<file path="config.mk">
export PLATFORM = asap7
export DESIGN_NAME = uart_rx_ctrl
export DESIGN_NICKNAME = d
export VERILOG_FILES = /design/src/rtl/uart_rx_ctrl.sv
export SDC_FILE = /design/constraint.sdc
export NUM_CORES = 1
export LEC_CHECK = 0
export BUFFER_PORTS_ARGS = -buffer_cell BUFx2_ASAP7_75t_R
export CORE_AREA = 0.8 0.8 13.7 13.9
export CORNER = TC
export DETAILED_ROUTE_END_ITERATION = 6
export DIE_AREA = 0 0 14.5 14.7
export MAX_ROUTING_LAYER = M5
export PLACE_DENSITY = 0.57
export SYNTH_ARGS = -nofsm -noshare
export SYNTH_HDL_FRONTEND = slang
export SYNTH_SLANG_ARGS = --single-unit
</file>
<file path="constraint.sdc">
# times in ps, capacitances in fF
create_clock -name clk -period 270 [get_ports clk]
set_input_delay 13.5 -clock clk [delete_from_list [all_inputs] [get_ports clk]]
set_output_delay 13.5 -clock clk [all_outputs]
set_load 2 [all_outputs]
</file>
<file path="src/rtl/uart_rx_ctrl.sv">
// uart_rx_ctrl: baud enable, recv-edge capture and RX FIFO with sticky status and irq; `UART_RX_TIMEOUT_EN adds idle timeout
module uart_rx_ctrl #(
  parameter int BUS_CLK       = 10_000_000,
  parameter int BAUD          = 9600,
  parameter int FIFO_DEPTH    = 8,
  parameter int IRQ_LEVEL     = 1,
  parameter int TIMEOUT_CHARS = 4
) (
  input  logic                              clk,
  input  logic                              rst,
  input  logic                              enable,
  output logic                              baud_en,
  input  logic [7:0]                        rx_din,
  input  logic                              rx_busy,
  input  logic                              rx_recv,
  input  logic                              rx_err,
  input  logic                              rd_en,
  output logic [7:0]                        rd_data,
  output logic                              empty,
  output logic                              full,
  output logic [$clog2(FIFO_DEPTH+1)-1:0]   count,
  output logic                              overrun,
  output logic                              frame_err,
  output logic                              timeout,
  input  logic                              clr_err,
  output logic                              irq
);
  localparam int DIV = (BUS_CLK + BAUD * 4) / (BAUD * 8);
  localparam int DW  = $clog2(DIV);
  localparam int AW  = $clog2(FIFO_DEPTH);
  localparam int CW  = $clog2(FIFO_DEPTH + 1);

  if (DIV < 2 || FIFO_DEPTH < 2 || (FIFO_DEPTH & (FIFO_DEPTH - 1)) != 0 ||
      IRQ_LEVEL < 1 || IRQ_LEVEL > FIFO_DEPTH || TIMEOUT_CHARS < 1) begin : g_bad_params
    $error("uart_rx_ctrl: illegal parameter set");
  end

  typedef enum logic [1:0] {OFF, IDLE, RXING, STOPPING} state_t;
  state_t state, state_n;
  logic [DW-1:0] bcnt;
  logic [7:0] mem [FIFO_DEPTH];
  logic [AW-1:0] head, tail;
  logic recv_q, push_ev, do_pop, wr, ovr_set, frm_set;

  assign baud_en = state != OFF && bcnt == DW'(DIV - 1);
  assign push_ev = rx_recv & ~recv_q;
  assign do_pop  = rd_en & ~empty;
  assign frm_set = push_ev & rx_err;
  assign ovr_set = push_ev & ~rx_err & full & ~rd_en;
  assign wr      = push_ev & ~rx_err & (~full | rd_en);
  assign empty   = count == '0;
  assign full    = count == CW'(FIFO_DEPTH);
  assign rd_data = empty ? 8'h00 : mem[head];
  assign irq     = count >= CW'(IRQ_LEVEL) | overrun | frame_err | timeout;

  // state register
  always_ff @(posedge clk or posedge rst)
    if (rst) state <= OFF;
    else state <= state_n;

  // enable/busy driven sequencing; a byte in flight completes after enable drops
  always_comb begin
    state_n = state;
    case (state)
      OFF:      state_n = enable ? IDLE : OFF;
      IDLE:     state_n = !enable ? OFF : rx_busy ? RXING : IDLE;
      RXING:    state_n = !rx_busy ? IDLE : !enable ? STOPPING : RXING;
      STOPPING: state_n = enable ? RXING : !rx_busy ? OFF : STOPPING;
      default:  state_n = OFF;
    endcase
  end

  // over-8 baud divider, parked at 0 while off
  always_ff @(posedge clk or posedge rst)
    if (rst) bcnt <= '0;
    else bcnt <= (state == OFF || baud_en) ? '0 : bcnt + DW'(1);

  // recv rising-edge detect, pointers and occupancy
  always_ff @(posedge clk or posedge rst)
    if (rst) begin
      recv_q <= 1'b0;
      head   <= '0;
      tail   <= '0;
      count  <= '0;
    end else begin
      recv_q <= rx_recv;
      head   <= do_pop ? head + AW'(1) : head;
      tail   <= wr ? tail + AW'(1) : tail;
      count  <= (wr & ~do_pop) ? count + CW'(1) : (~wr & do_pop) ? count - CW'(1) : count;
    end

  // FIFO storage, intentionally not reset
  always_ff @(posedge clk)
    if (wr) mem[tail] <= rx_din;

  // sticky error flags; a set wins over a same-cycle clear
  always_ff @(posedge clk or posedge rst)
    if (rst) begin
      overrun   <= 1'b0;
      frame_err <= 1'b0;
    end else begin
      overrun   <= ovr_set | (overrun & ~clr_err);
      frame_err <= frm_set | (frame_err & ~clr_err);
    end

`ifdef UART_RX_TIMEOUT_EN
  localparam int TO_MAX = TIMEOUT_CHARS * 80;
  localparam int TW     = $clog2(TO_MAX + 1);
  logic [TW-1:0] tcnt;
  logic t_clr, t_inc, t_set;
  assign t_clr = wr | do_pop | empty;
  assign t_inc = baud_en & ~rx_busy & (tcnt != TW'(TO_MAX));
  assign t_set = ~t_clr & t_inc & (tcnt == TW'(TO_MAX - 1));

  // idle char-time counter, saturates at the limit
  always_ff @(posedge clk or posedge rst)
    if (rst) tcnt <= '0;
    else tcnt <= t_clr ? '0 : t_inc ? tcnt + TW'(1) : tcnt;

  // sticky timeout, cleared by clr_err or any pop
  always_ff @(posedge clk or posedge rst)
    if (rst) timeout <= 1'b0;
    else timeout <= t_set | (timeout & ~clr_err & ~do_pop);
`else
  assign timeout = 1'b0;
`endif
endmodule
</file>
<file path="asap7_excerpts/config.mk">
# Some lines of asap7/config.mk
# A value set with ?= is a default, which the design's own settings replace.
export DONT_USE_CELLS          = *x1p*_ASAP7* *xp*_ASAP7*
export DONT_USE_CELLS          += SDF* ICG*
export PLACE_DENSITY ?= 0.60
export MIN_ROUTING_LAYER       ?= M2
export MIN_CLK_ROUTING_LAYER   ?= M4
export MAX_ROUTING_LAYER       ?= M7
</file>
<file path="asap7_excerpts/tech.lef">
# Some lines of asap7/lef/asap7_tech_1x_201209.lef
LAYER M2
  TYPE ROUTING ;
  DIRECTION HORIZONTAL ;
  WIDTH 0.018 ;
  PITCH 0.045 0.036 ;
END M2
LAYER M3
  TYPE ROUTING ;
  DIRECTION VERTICAL ;
  PITCH 0.036 ;
  WIDTH 0.018 ;
END M3
LAYER M4
  TYPE ROUTING ;
  DIRECTION HORIZONTAL ;
  PITCH 0.048 ;
  WIDTH 0.024 ;
END M4
LAYER M5
  TYPE ROUTING ;
  DIRECTION VERTICAL ;
  PITCH 0.048 ;
  WIDTH 0.024 ;
END M5
LAYER M6
  TYPE ROUTING ;
  DIRECTION HORIZONTAL ;
  PITCH 0.064 ;
  WIDTH 0.032 ;
END M6
LAYER M7
  TYPE ROUTING ;
  DIRECTION VERTICAL ;
  PITCH 0.064 ;
  WIDTH 0.032 ;
  TYPE ROUTING ;
  DIRECTION VERTICAL ;
END M7
# Some lines of asap7/lef/asap7sc7p5t_28_R_1x_220121a.lef
SITE asap7sc7p5t
  CLASS CORE ;
  SIZE 0.054 BY 0.270 ;
END asap7sc7p5t
</file>
<file path="asap7_excerpts/setRC.tcl">
# Some lines of asap7/setRC.tcl
# Resistance in kohm and capacitance in fF, per um of wire. Final timing uses extracted values instead.
set_layer_rc -layer M2 -resistance 4.62311E-02 -capacitance 1.84542E-01
set_layer_rc -layer M3 -resistance 3.63251E-02 -capacitance 1.53955E-01
set_layer_rc -layer M4 -resistance 2.03083E-02 -capacitance 1.89434E-01
set_layer_rc -layer M5 -resistance 1.93005E-02 -capacitance 1.71593E-01
set_layer_rc -layer M6 -resistance 1.18619E-02 -capacitance 1.76146E-01
set_layer_rc -layer M7 -resistance 1.25311E-02 -capacitance 1.47030E-01
set_wire_rc -signal -resistance 3.23151E-02 -capacitance 1.73323E-01
set_wire_rc -clock -resistance 5.13971E-02 -capacitance 1.44549E-01
</file>
<file path="asap7_excerpts/cells.lib">
/* Excerpt of the cell library that the flow read, with its values unchanged. Cells: for some kinds
   of gate, the type with the most total area after synthesis. Some cells of the worst setup path
   after synthesis are included. Delay tables are given for some arcs of that path. The other tables
   are samples, cut to their first index points. Units and nominal conditions, the same in each
   file, are given once. Everything else is left out. */
/* asap7/lib/NLDM/asap7sc7p5t_AO_RVT_TT_nldm_211120.lib.gz */
library (asap7sc7p5t_AO_RVT_TT_nldm_211120) {
  delay_model : table_lookup;
  capacitive_load_unit (1,ff);
  leakage_power_unit : "1pW";
  time_unit : "1ps";
  voltage_unit : "1V";
  nom_temperature : 25;
  nom_voltage : 0.7;
  operating_conditions (PVT_0P7V_25C) {
    process : 1;
    temperature : 25;
    voltage : 0.7;
  }
  cell (AO21x1_ASAP7_75t_R) {
    area : 0.08748;
    leakage_power () {
      value : 121.333;
    }
    pin (Y) {
      direction : output;
      function : "(A1 * A2) + (B)";
    }
    pin (A1) {
      direction : input;
      capacitance : 0.556025;
    }
    pin (A2) {
      direction : input;
      capacitance : 0.57002;
    }
    pin (B) {
      direction : input;
      capacitance : 0.570737;
    }
  }
}
/* asap7/lib/NLDM/asap7sc7p5t_INVBUF_RVT_TT_nldm_220122.lib.gz */
library (asap7sc7p5t_INVBUF_RVT_TT_nldm_211120) {
  lu_table_template (delay_template_7x7_x1) {
    variable_1 : input_net_transition;
    variable_2 : total_output_net_capacitance;
  }
  cell (INVx8_ASAP7_75t_R) {
    area : 0.1458;
    pin (Y) {
      direction : output;
      function : "!A";
      timing () {
        related_pin : "A";
        timing_sense : negative_unate;
        timing_type : combinational;
        cell_rise (delay_template_7x7_x1) {
          index_1 ("5, 10, 20, 40, 80, 160, 320");
          index_2 ("5.76, 11.52, 23.04, 46.08, 92.16, 184.32, 368.64");
          values ( \
            "6.83401, 9.82916, 15.739, 27.4187, 50.779, 97.5092, 190.94", \
            "8.65449, 11.6337, 17.5289, 29.3128, 52.6011, 99.2426, 192.692", \
            "11.387, 15.2391, 21.3323, 32.9357, 56.2573, 102.809, 196.288", \
            "15.2626, 20.4394, 28.3252, 40.4051, 63.6199, 110.227, 203.79", \
            "20.4107, 27.5609, 38.6323, 54.6143, 78.9494, 125.383, 219.343", \
            "27.4588, 37.3841, 52.7271, 74.8009, 106.972, 155.687, 248.742", \
            "37.3499, 50.9931, 71.4533, 102.503, 146.996, 211.451, 308.87" \
          );
        }
      }
    }
    pin (A) {
      direction : input;
      capacitance : 4.61057;
    }
  }
}
/* asap7/lib/NLDM/asap7sc7p5t_OA_RVT_TT_nldm_211120.lib.gz */
library (asap7sc7p5t_OA_RVT_TT_nldm_211120) {
  cell (OA21x2_ASAP7_75t_R) {
    area : 0.10206;
    leakage_power () {
      value : 177.822;
    }
    pin (Y) {
      direction : output;
      function : "(A1 * B) + (A2 * B)";
    }
    pin (A1) {
      direction : input;
      capacitance : 0.554684;
    }
    pin (A2) {
      direction : input;
      capacitance : 0.584891;
    }
    pin (B) {
      direction : input;
      capacitance : 0.572654;
    }
  }
}
/* asap7/lib/NLDM/asap7sc7p5t_SEQ_RVT_TT_nldm_220123.lib */
library (asap7sc7p5t_SEQ_RVT_TT_nldm_220123) {
  power_lut_template (passive_power_template_7x1) {
    variable_1 : input_transition_time;
  }
  cell (DFFHQNx1_ASAP7_75t_R) {
    area : 0.2916;
    leakage_power () {
      value : 229.737;
    }
    pin (QN) {
      direction : output;
      function : "IQN";
    }
    pin (CLK) {
      direction : input;
      capacitance : 0.474736;
      internal_power () {
        when : "(!D * !QN)";
        fall_power (passive_power_template_7x1) {
          index_1 ("5, 10, 20");
          values ( \
            "0.573837, 0.570405, 0.564506" \
          );
        }
      }
    }
    pin (D) {
      direction : input;
      capacitance : 0.558822;
    }
    ff (IQN,IQNN) {
      clocked_on : "CLK";
      next_state : "!D";
    }
  }
}
/* asap7/lib/NLDM/asap7sc7p5t_SIMPLE_RVT_TT_nldm_211120.lib.gz */
library (asap7sc7p5t_SIMPLE_RVT_TT_nldm_211120) {
  lu_table_template (delay_template_7x7_x1) {
    variable_1 : input_net_transition;
    variable_2 : total_output_net_capacitance;
  }
  cell (AND3x1_ASAP7_75t_R) {
    area : 0.08748;
    leakage_power () {
      value : 100.76;
    }
    pin (Y) {
      direction : output;
      function : "(A * B * C)";
    }
    pin (A) {
      direction : input;
      capacitance : 0.589755;
    }
    pin (B) {
      direction : input;
      capacitance : 0.553015;
    }
    pin (C) {
      direction : input;
      capacitance : 0.55229;
    }
  }
  cell (OR2x2_ASAP7_75t_R) {
    area : 0.08748;
    pin (Y) {
      direction : output;
      function : "(A) + (B)";
      timing () {
        related_pin : "B";
        timing_sense : positive_unate;
        timing_type : combinational;
        cell_rise (delay_template_7x7_x1) {
          index_1 ("5, 10, 20, 40, 80, 160, 320");
          index_2 ("1.44, 2.88, 5.76, 11.52, 23.04, 46.08, 92.16");
          values ( \
            "17.883, 21.28, 27.3658, 38.9761, 61.8587, 107.498, 198.67", \
            "19.582, 23.0386, 29.118, 40.7352, 63.635, 109.222, 200.397", \
            "22.9323, 26.2979, 32.3602, 43.7692, 66.8108, 112.457, 203.633", \
            "28.5069, 31.9444, 38.0688, 49.646, 72.5021, 118.16, 209.345", \
            "36.1369, 39.7059, 45.89, 57.5065, 80.3852, 126.075, 217.271", \
            "46.4171, 50.254, 56.6471, 68.2843, 91.2092, 137.075, 228.201", \
            "60.1183, 64.5641, 71.2658, 83.1138, 105.81, 151.416, 242.608" \
          );
        }
      }
    }
    pin (A) {
      direction : input;
      capacitance : 0.506717;
    }
    pin (B) {
      direction : input;
      capacitance : 0.520764;
    }
  }
}
</file>
== Yosys cells after proc, flatten, opt, wreduce, memory -nomap -nowiden ==
Memory sizes are Yosys's and may differ from the RTL's.
Index checks and enable logic that the tools add are counted.

* Bits in registers: 23
* Latch bits: 0
* RAM bits: 64
* Bits in read-only memories: 0
* Bits of input ports: 16
* Word-level logic and storage cells: 64
* Memories: 1

{| class="wikitable"
|+ Memories
! memory !! depth !! bits a word !! rd ports !! clocked after Yosys merged registers in !! wr ports !! line !! RTL
|-
| mem || 8 || 8 || 1 || 0 || 1 || 41 || <nowiki>logic [7:0] mem [FIFO_DEPTH];</nowiki>
|}

* $add $sub $neg: 5
* Multiply operators: 0
* Divide/modulo/power cells: 0
* Magnitude comparators: 1
* Eq/ne operators: 5
* Shift-type cells: 0
* Multiplexer cells: 14
* Bitwise operators: 24
* Reduce and logical (&&, ||, !) cells: 6

{| class="wikitable"
|+ Operators by type and width
! kind !! count
|-
| $mux 8 || 2
|-
| $and 1x1->1 || 11
|-
| $mux 2 || 5
|-
| $add 8x1->8 const B || 1
|-
| $eq 8x8->1 const B || 1
|-
| $mux 4 || 2
|-
| $not 1->1 || 8
|-
| $pmux 2 s4 || 1
|-
| $add 3x1->3 const B || 2
|-
| $or 1x1->1 || 5
|-
| $add 4x1->4 const B || 1
|-
| $eq 2x2->1 const B || 2
|-
| $eq 4x4->1 const B || 1
|-
| $ge 4x1->1 const B || 1
|-
| $logic_not 4->1 || 1
|-
| $mux 1 || 4
|-
| $reduce_bool 2->1 || 2
|-
| $sub 4x1->4 const B || 1
|-
| $eq 2x1->1 const B || 1
|-
| $logic_not 2->1 || 1
|-
| $logic_and 1x1->1 || 1
|-
| $logic_or 1x1->1 || 1
|}

== Logic depth before layout (Yosys ltp) ==
* Depth in word-level cells: 8
* Gate-level depth with buffers: 8
* Mapped depth without buffers: 6

== Worst setup path after synthesis ==
Ideal clock, no wire load.

* Path kind: register to register
* From: register count[3]
* To: register head[2]
* Setup time: 28.2 ps
* Arrival: 235.1 ps
* Data required time: 241.8 ps
* Setup slack: 6.7 ps
* Stages on the path, launching flop included: 8
* Buffers on the path: 1
* Period minus slack after synthesis: 263.3 ps
* Cell sequence: DFFASRHQNx1 -> INVx4 -> OR4x1 -> BUFx6f -> INVx8 -> OR3x1 -> OR2x2 -> XOR2x1

* Longest elaborated chain between the ends: 3

{| class="wikitable"
|+ RTL lines
! what !! line !! RTL
|-
| start: declaration || 21 || <nowiki>output logic [$clog2(FIFO_DEPTH+1)-1:0] count,</nowiki>
|-
| start signal: assignment || 89 || <nowiki>count <= (wr & ~do_pop) ? count + CW'(1) : (~wr & do_pop) ? count - CW'(1) : count;</nowiki>
|-
| $logic_not 4->1 || 51 || <nowiki>assign empty = count == '0;</nowiki>
|-
| via empty || 19 || <nowiki>output logic empty,</nowiki>
|-
| $not 1->1 || 47 || <nowiki>assign do_pop = rd_en & ~empty;</nowiki>
|-
| $and 1x1->1 || 47 ||
|-
| end signal: assignment || 87 || <nowiki>head <= do_pop ? head + AW'(1) : head;</nowiki>
|-
| end: declaration || 42 || <nowiki>logic [AW-1:0] head, tail;</nowiki>
|}

The timed path passes the listed nets, and every way through them passes these cells.
A chain may end at the register's enable or synchronous reset.

== Worst setup path in the final report ==
* From: register head[1]
* To: output rd_data[2]

* Longest elaborated chain between the ends: 2

{| class="wikitable"
|+ RTL lines
! what !! line !! RTL
|-
| $mem_v2 8x8 || - ||
|-
| $mux 8 || 53 || <nowiki>assign rd_data = empty ? 8'h00 : mem[head];</nowiki>
|-
| end: declaration || 18 || <nowiki>output logic [7:0] rd_data,</nowiki>
|}

Every way passes these cells.

== Use of the excerpt's cells after synthesis ==
{| class="wikitable"
|+ Cells by type
! cell !! count !! area (sq um)
|-
| DFFHQNx1 || 64 || 18.662
|-
| OA21x2 || 58 || 5.919
|-
| AO21x1 || 51 || 4.461
|-
| AND3x1 || 46 || 4.024
|-
| OR2x2 || 3 || 0.262
|-
| INVx8 || 1 || 0.146
|-
| types not in the excerpt (31) || 291 || 31.260
|-
| all cells || 514 || 64.735
|}

== Slew, load and delay along the worst setup path after synthesis ==
Ideal clock, no wire load.

* Path kind: register to register
* Clock arrival at the launching flip-flop: 0.0 ps

{| class="wikitable"
|+ Arcs
! cell !! pins !! edge in and out !! input transition (ps) !! fanout !! load (fF) !! cell delay (ps)
|-
| DFFASRHQNx1 || CLK to QN || rise to rise || 0.0 || 6 || 6.45 || 80.3
|-
| INVx4 || A to Y || rise to fall || 68.9 || 4 || 3.63 || 17.0
|-
| OR4x1 || D to Y || fall to fall || 19.8 || 1 || 1.20 || 42.2
|-
| BUFx6f || A to Y || fall to fall || 17.5 || 9 || 9.13 || 24.8
|-
| INVx8 || A to Y || fall to rise || 15.1 || 4 || 5.14 || 9.7
|-
| OR3x1 || C to Y || rise to rise || 10.4 || 2 || 1.49 || 19.5
|-
| OR2x2 || B to Y || rise to rise || 16.9 || 1 || 1.52 || 22.1
|-
| XOR2x1 || B to Y || rise to rise || 11.9 || 1 || 0.56 || 19.5
|}

* Arrival: 235.1 ps
* Data required time: 241.8 ps
* Setup slack: 6.7 ps

==> flow_summary.toml <==
[run_status]
run_status = "finished, violations left"
violations = "setup timing"

[yosys]
synth_area_per_cell_sq_um = 0.126
synth.area.top_cells = "DFFHQNx1, DFFASRHQNx1, OA21x2"
synthCells = 514
synth_top_area_share_pct = 28.8
yosys_most_used_dff = "DFFHQNx1"
yosysTopAreaCell = "DFFHQNx1"
yosysSeqAreaShare_pct = 42.3
synth_area_sq_um = 64.7
yosys_warnings = 1
synth-seq-cells = 87
synthDistinctLibCells = 37
synthArstFlopShare_pct = 26.4

[grt]
track_usage_pct = 10.7
grt_overflow = 0
grt_pass1_wl_mm = 2.21
grt_max_degree = 28
grt_pass1_vias = 4549

[timing]
finalCritPeriodShare_pct = 115
grt_setup_unrepaired = "yes"
final.min_clock_period_ps = 310
slew_violations = 0
fin_skew_ps = 4.95
tightest_slew_ps = 199
fmax_ghz = 3.22
final-setup-viol-count = 24
relSlewSlack_pct = 37.9
tns_ps = -341
hold_viol_final = 0
worst_slack_ps = -40.2

[floorplan]
dieHeight_microns = 14.7
coreArea_sq_um = 167
die_x_microns = 14.5
pin_count = 35
row_count = 48
dieArea_sq_um = 213
initial_core_util_pct = 38.9

[cts]
clock-sinks = 87
numCtsBuffers = 9
htreeDepth = 3
clk_pin_slew_worst_paths_ps = 27
clock_latency_ps = 66
cts_max_path_buffers = 2
cts_tree = "done"
root_buffer = "BUFx4"

[critical_path]
startpoint_type = "flop"
crit_type = "flop to primary output"
crit_fanout = 8
arrival_ps = 297
end_kind = "primary output"
crit_required_ps = 257

[routing]
drc = 0
antenna_left = 0
routedWlPerCell_microns = 1.95
drt_iter0_drc = 78
firstDrtPassIters = 3
routed_wl_mm = 1.43
dr_total_vias = 4918
vias_per_cell = 6.71

[place]
hpwl_microns = 968
gp_routability_congestion = 0.596
dpl_cell_area_sq_um = 71.1
port_buffers = 33

[cells_and_area]
layout.nets = 648
fin_area_sq_um = 79.3
fillers = 873
antenna_cells = 0
layout-drive-gt1-share_pct = 38.8
syn_to_final_growth_pct = 22.6

[hold_path]
hold_class = "input pin to async pin"

[power]
p_leak_nw = 71.4
power_density_nw_per_um2 = 25500
irDropWorstVdd_mv = 6.57

[job]
maxCapViolCount = 0
[path summary, 6_finish.rpt]
path,start,slack (ps),to,cells past startpoint
min reg2reg,overrun,63,overrun,1
min in group clk,rx_din[3],11,mem[3][3],4
max,head[1],-40,rd_data[2],7
max reg2reg,count[1],-2,mem[7][0],7
min,rst,10,bcnt[4],3
max in group asynchronous,rst,223,count[0],3
[kinds of logic (layout without fill, tap and decap cells)]
group | count (synthesis) | in the layout | share of synthesized area (%)
other | 2 | 24 | 0.135
XOR/XNOR | 9 | 9 | 2.27
flip-flops | 87 | 87 | 42.3
buffers and inverters | 110 | 211 | 9.91
AO/OA/AOI/OAI | 139 | 139 | 21.7
AND/OR/NAND/NOR | 167 | 167 | 23.7
[cells in the mapped netlist, types with 4 or more instances]
library cell	number
NOR2x2	5
AND5x1	5
BUFx6f	5
INVx1	80
AND3x1	46
AND2x2	12
OA21x2	58
DFFHQNx1	64
OA211x2	20
OR4x1	6
OR5x1	4
AO21x1	51
XNOR2x2	4
DFFASRHQNx1	23
NAND2x1	43
OR3x1	38
BUFx2	18
[critical path, cell delays in order (launching register included)]
cell and delay, ps:
DFFASRHQNx1 63, BUFx3 28, BUFx12f 22, NAND2x2 8, OA211x2 34, AO21x1 27
OA21x2 28, BUFx6f 18
[routing by layer]
metal	global-route usage [%]	vias to the layer above	routed length [microns]	share of wire, %
M1	-	1936	-	-
M2	19.7	2703	613	43
M3	16.5	253	688	48
M4	1.46	26	96	6.7
M5	2.44	0	28	2.0
M6	-	0	0	0
M7	-	-	0	0
[where the power goes]
part	leakage [nW]	internal [mW]	switching (mW)	total, mW
Sequential	18.3	0.648	0.0990	0.747
Clock	2.54	0.125	0.135	0.260
Combinational	50.5	0.578	0.437	1.02
Total	71.4	1.35	0.671	2.02
[layout make-up]
class | count | area, sq um | share of cell area, %
clock buffer | 12 | 1.68 | 2.11
multi-input combinational | 315 | 31.6 | 39.9
tap | 96 | 2.80 | 3.53
sequential | 87 | 27.4 | 34.5
tie | 24 | 1.05 | 1.32
timing repair buffer | 110 | 10.5 | 13.2
clock inverter | 4 | 0.292 | 0.368
inverter | 85 | 4.02 | 5.07
[stage by stage]
step	power [mW]	setup WS [ps]	instances	hold WS (ps)	util, %
after floorplan	1.47	6.71	536	3.12	-
after global placement	1.62	12.2	667	21.6	42.7
after detailed placement	1.63	9.08	667	22.0	42.7
after CTS	2.00	-40.5	721	8.36	46.3
after global routing	2.10	-52.5	733	6.73	47.6
final	2.02	-40.2	733	9.61	47.6
[what timing repair did]
item,in CTS,in global routing
hold endpoints to repair,67,0
hold buffers,23,0
setup buffers,12,11
resized for setup,27,22
endpoints found under the setup margin,11,75
cloned,4,2
pin swaps,20,15
[layout by cell type (no fill, tap or decap), types with 5 or more instances in the layout]
master,Yosys,routed
OR3x1,38,38
AND5x1,5,5
BUFx4,0,10
BUFx6f,5,13
AND3x1,46,44
BUFx3,1,45
NOR2x2,5,6
AND2x2,12,11
INVx3,1,5
INVx1,80,80
TIEHIx1,1,23
OA211x2,20,20
BUFx2,18,45
OR4x1,6,5
AO21x1,51,51
NAND2x2,0,7
DFFHQNx1,64,64
NAND2x1,43,36
OA21x2,58,58
DFFASRHQNx1,23,23
[sequential cells by signal, indices dropped and copies added (netlist names)]
signal / count
tail: 3
recv_q: 1
bcnt: 8
overrun: 1
mem: 64
head: 3
state: 2
count: 4
frame_err: 1
Power figures use the tool's default switching activity.
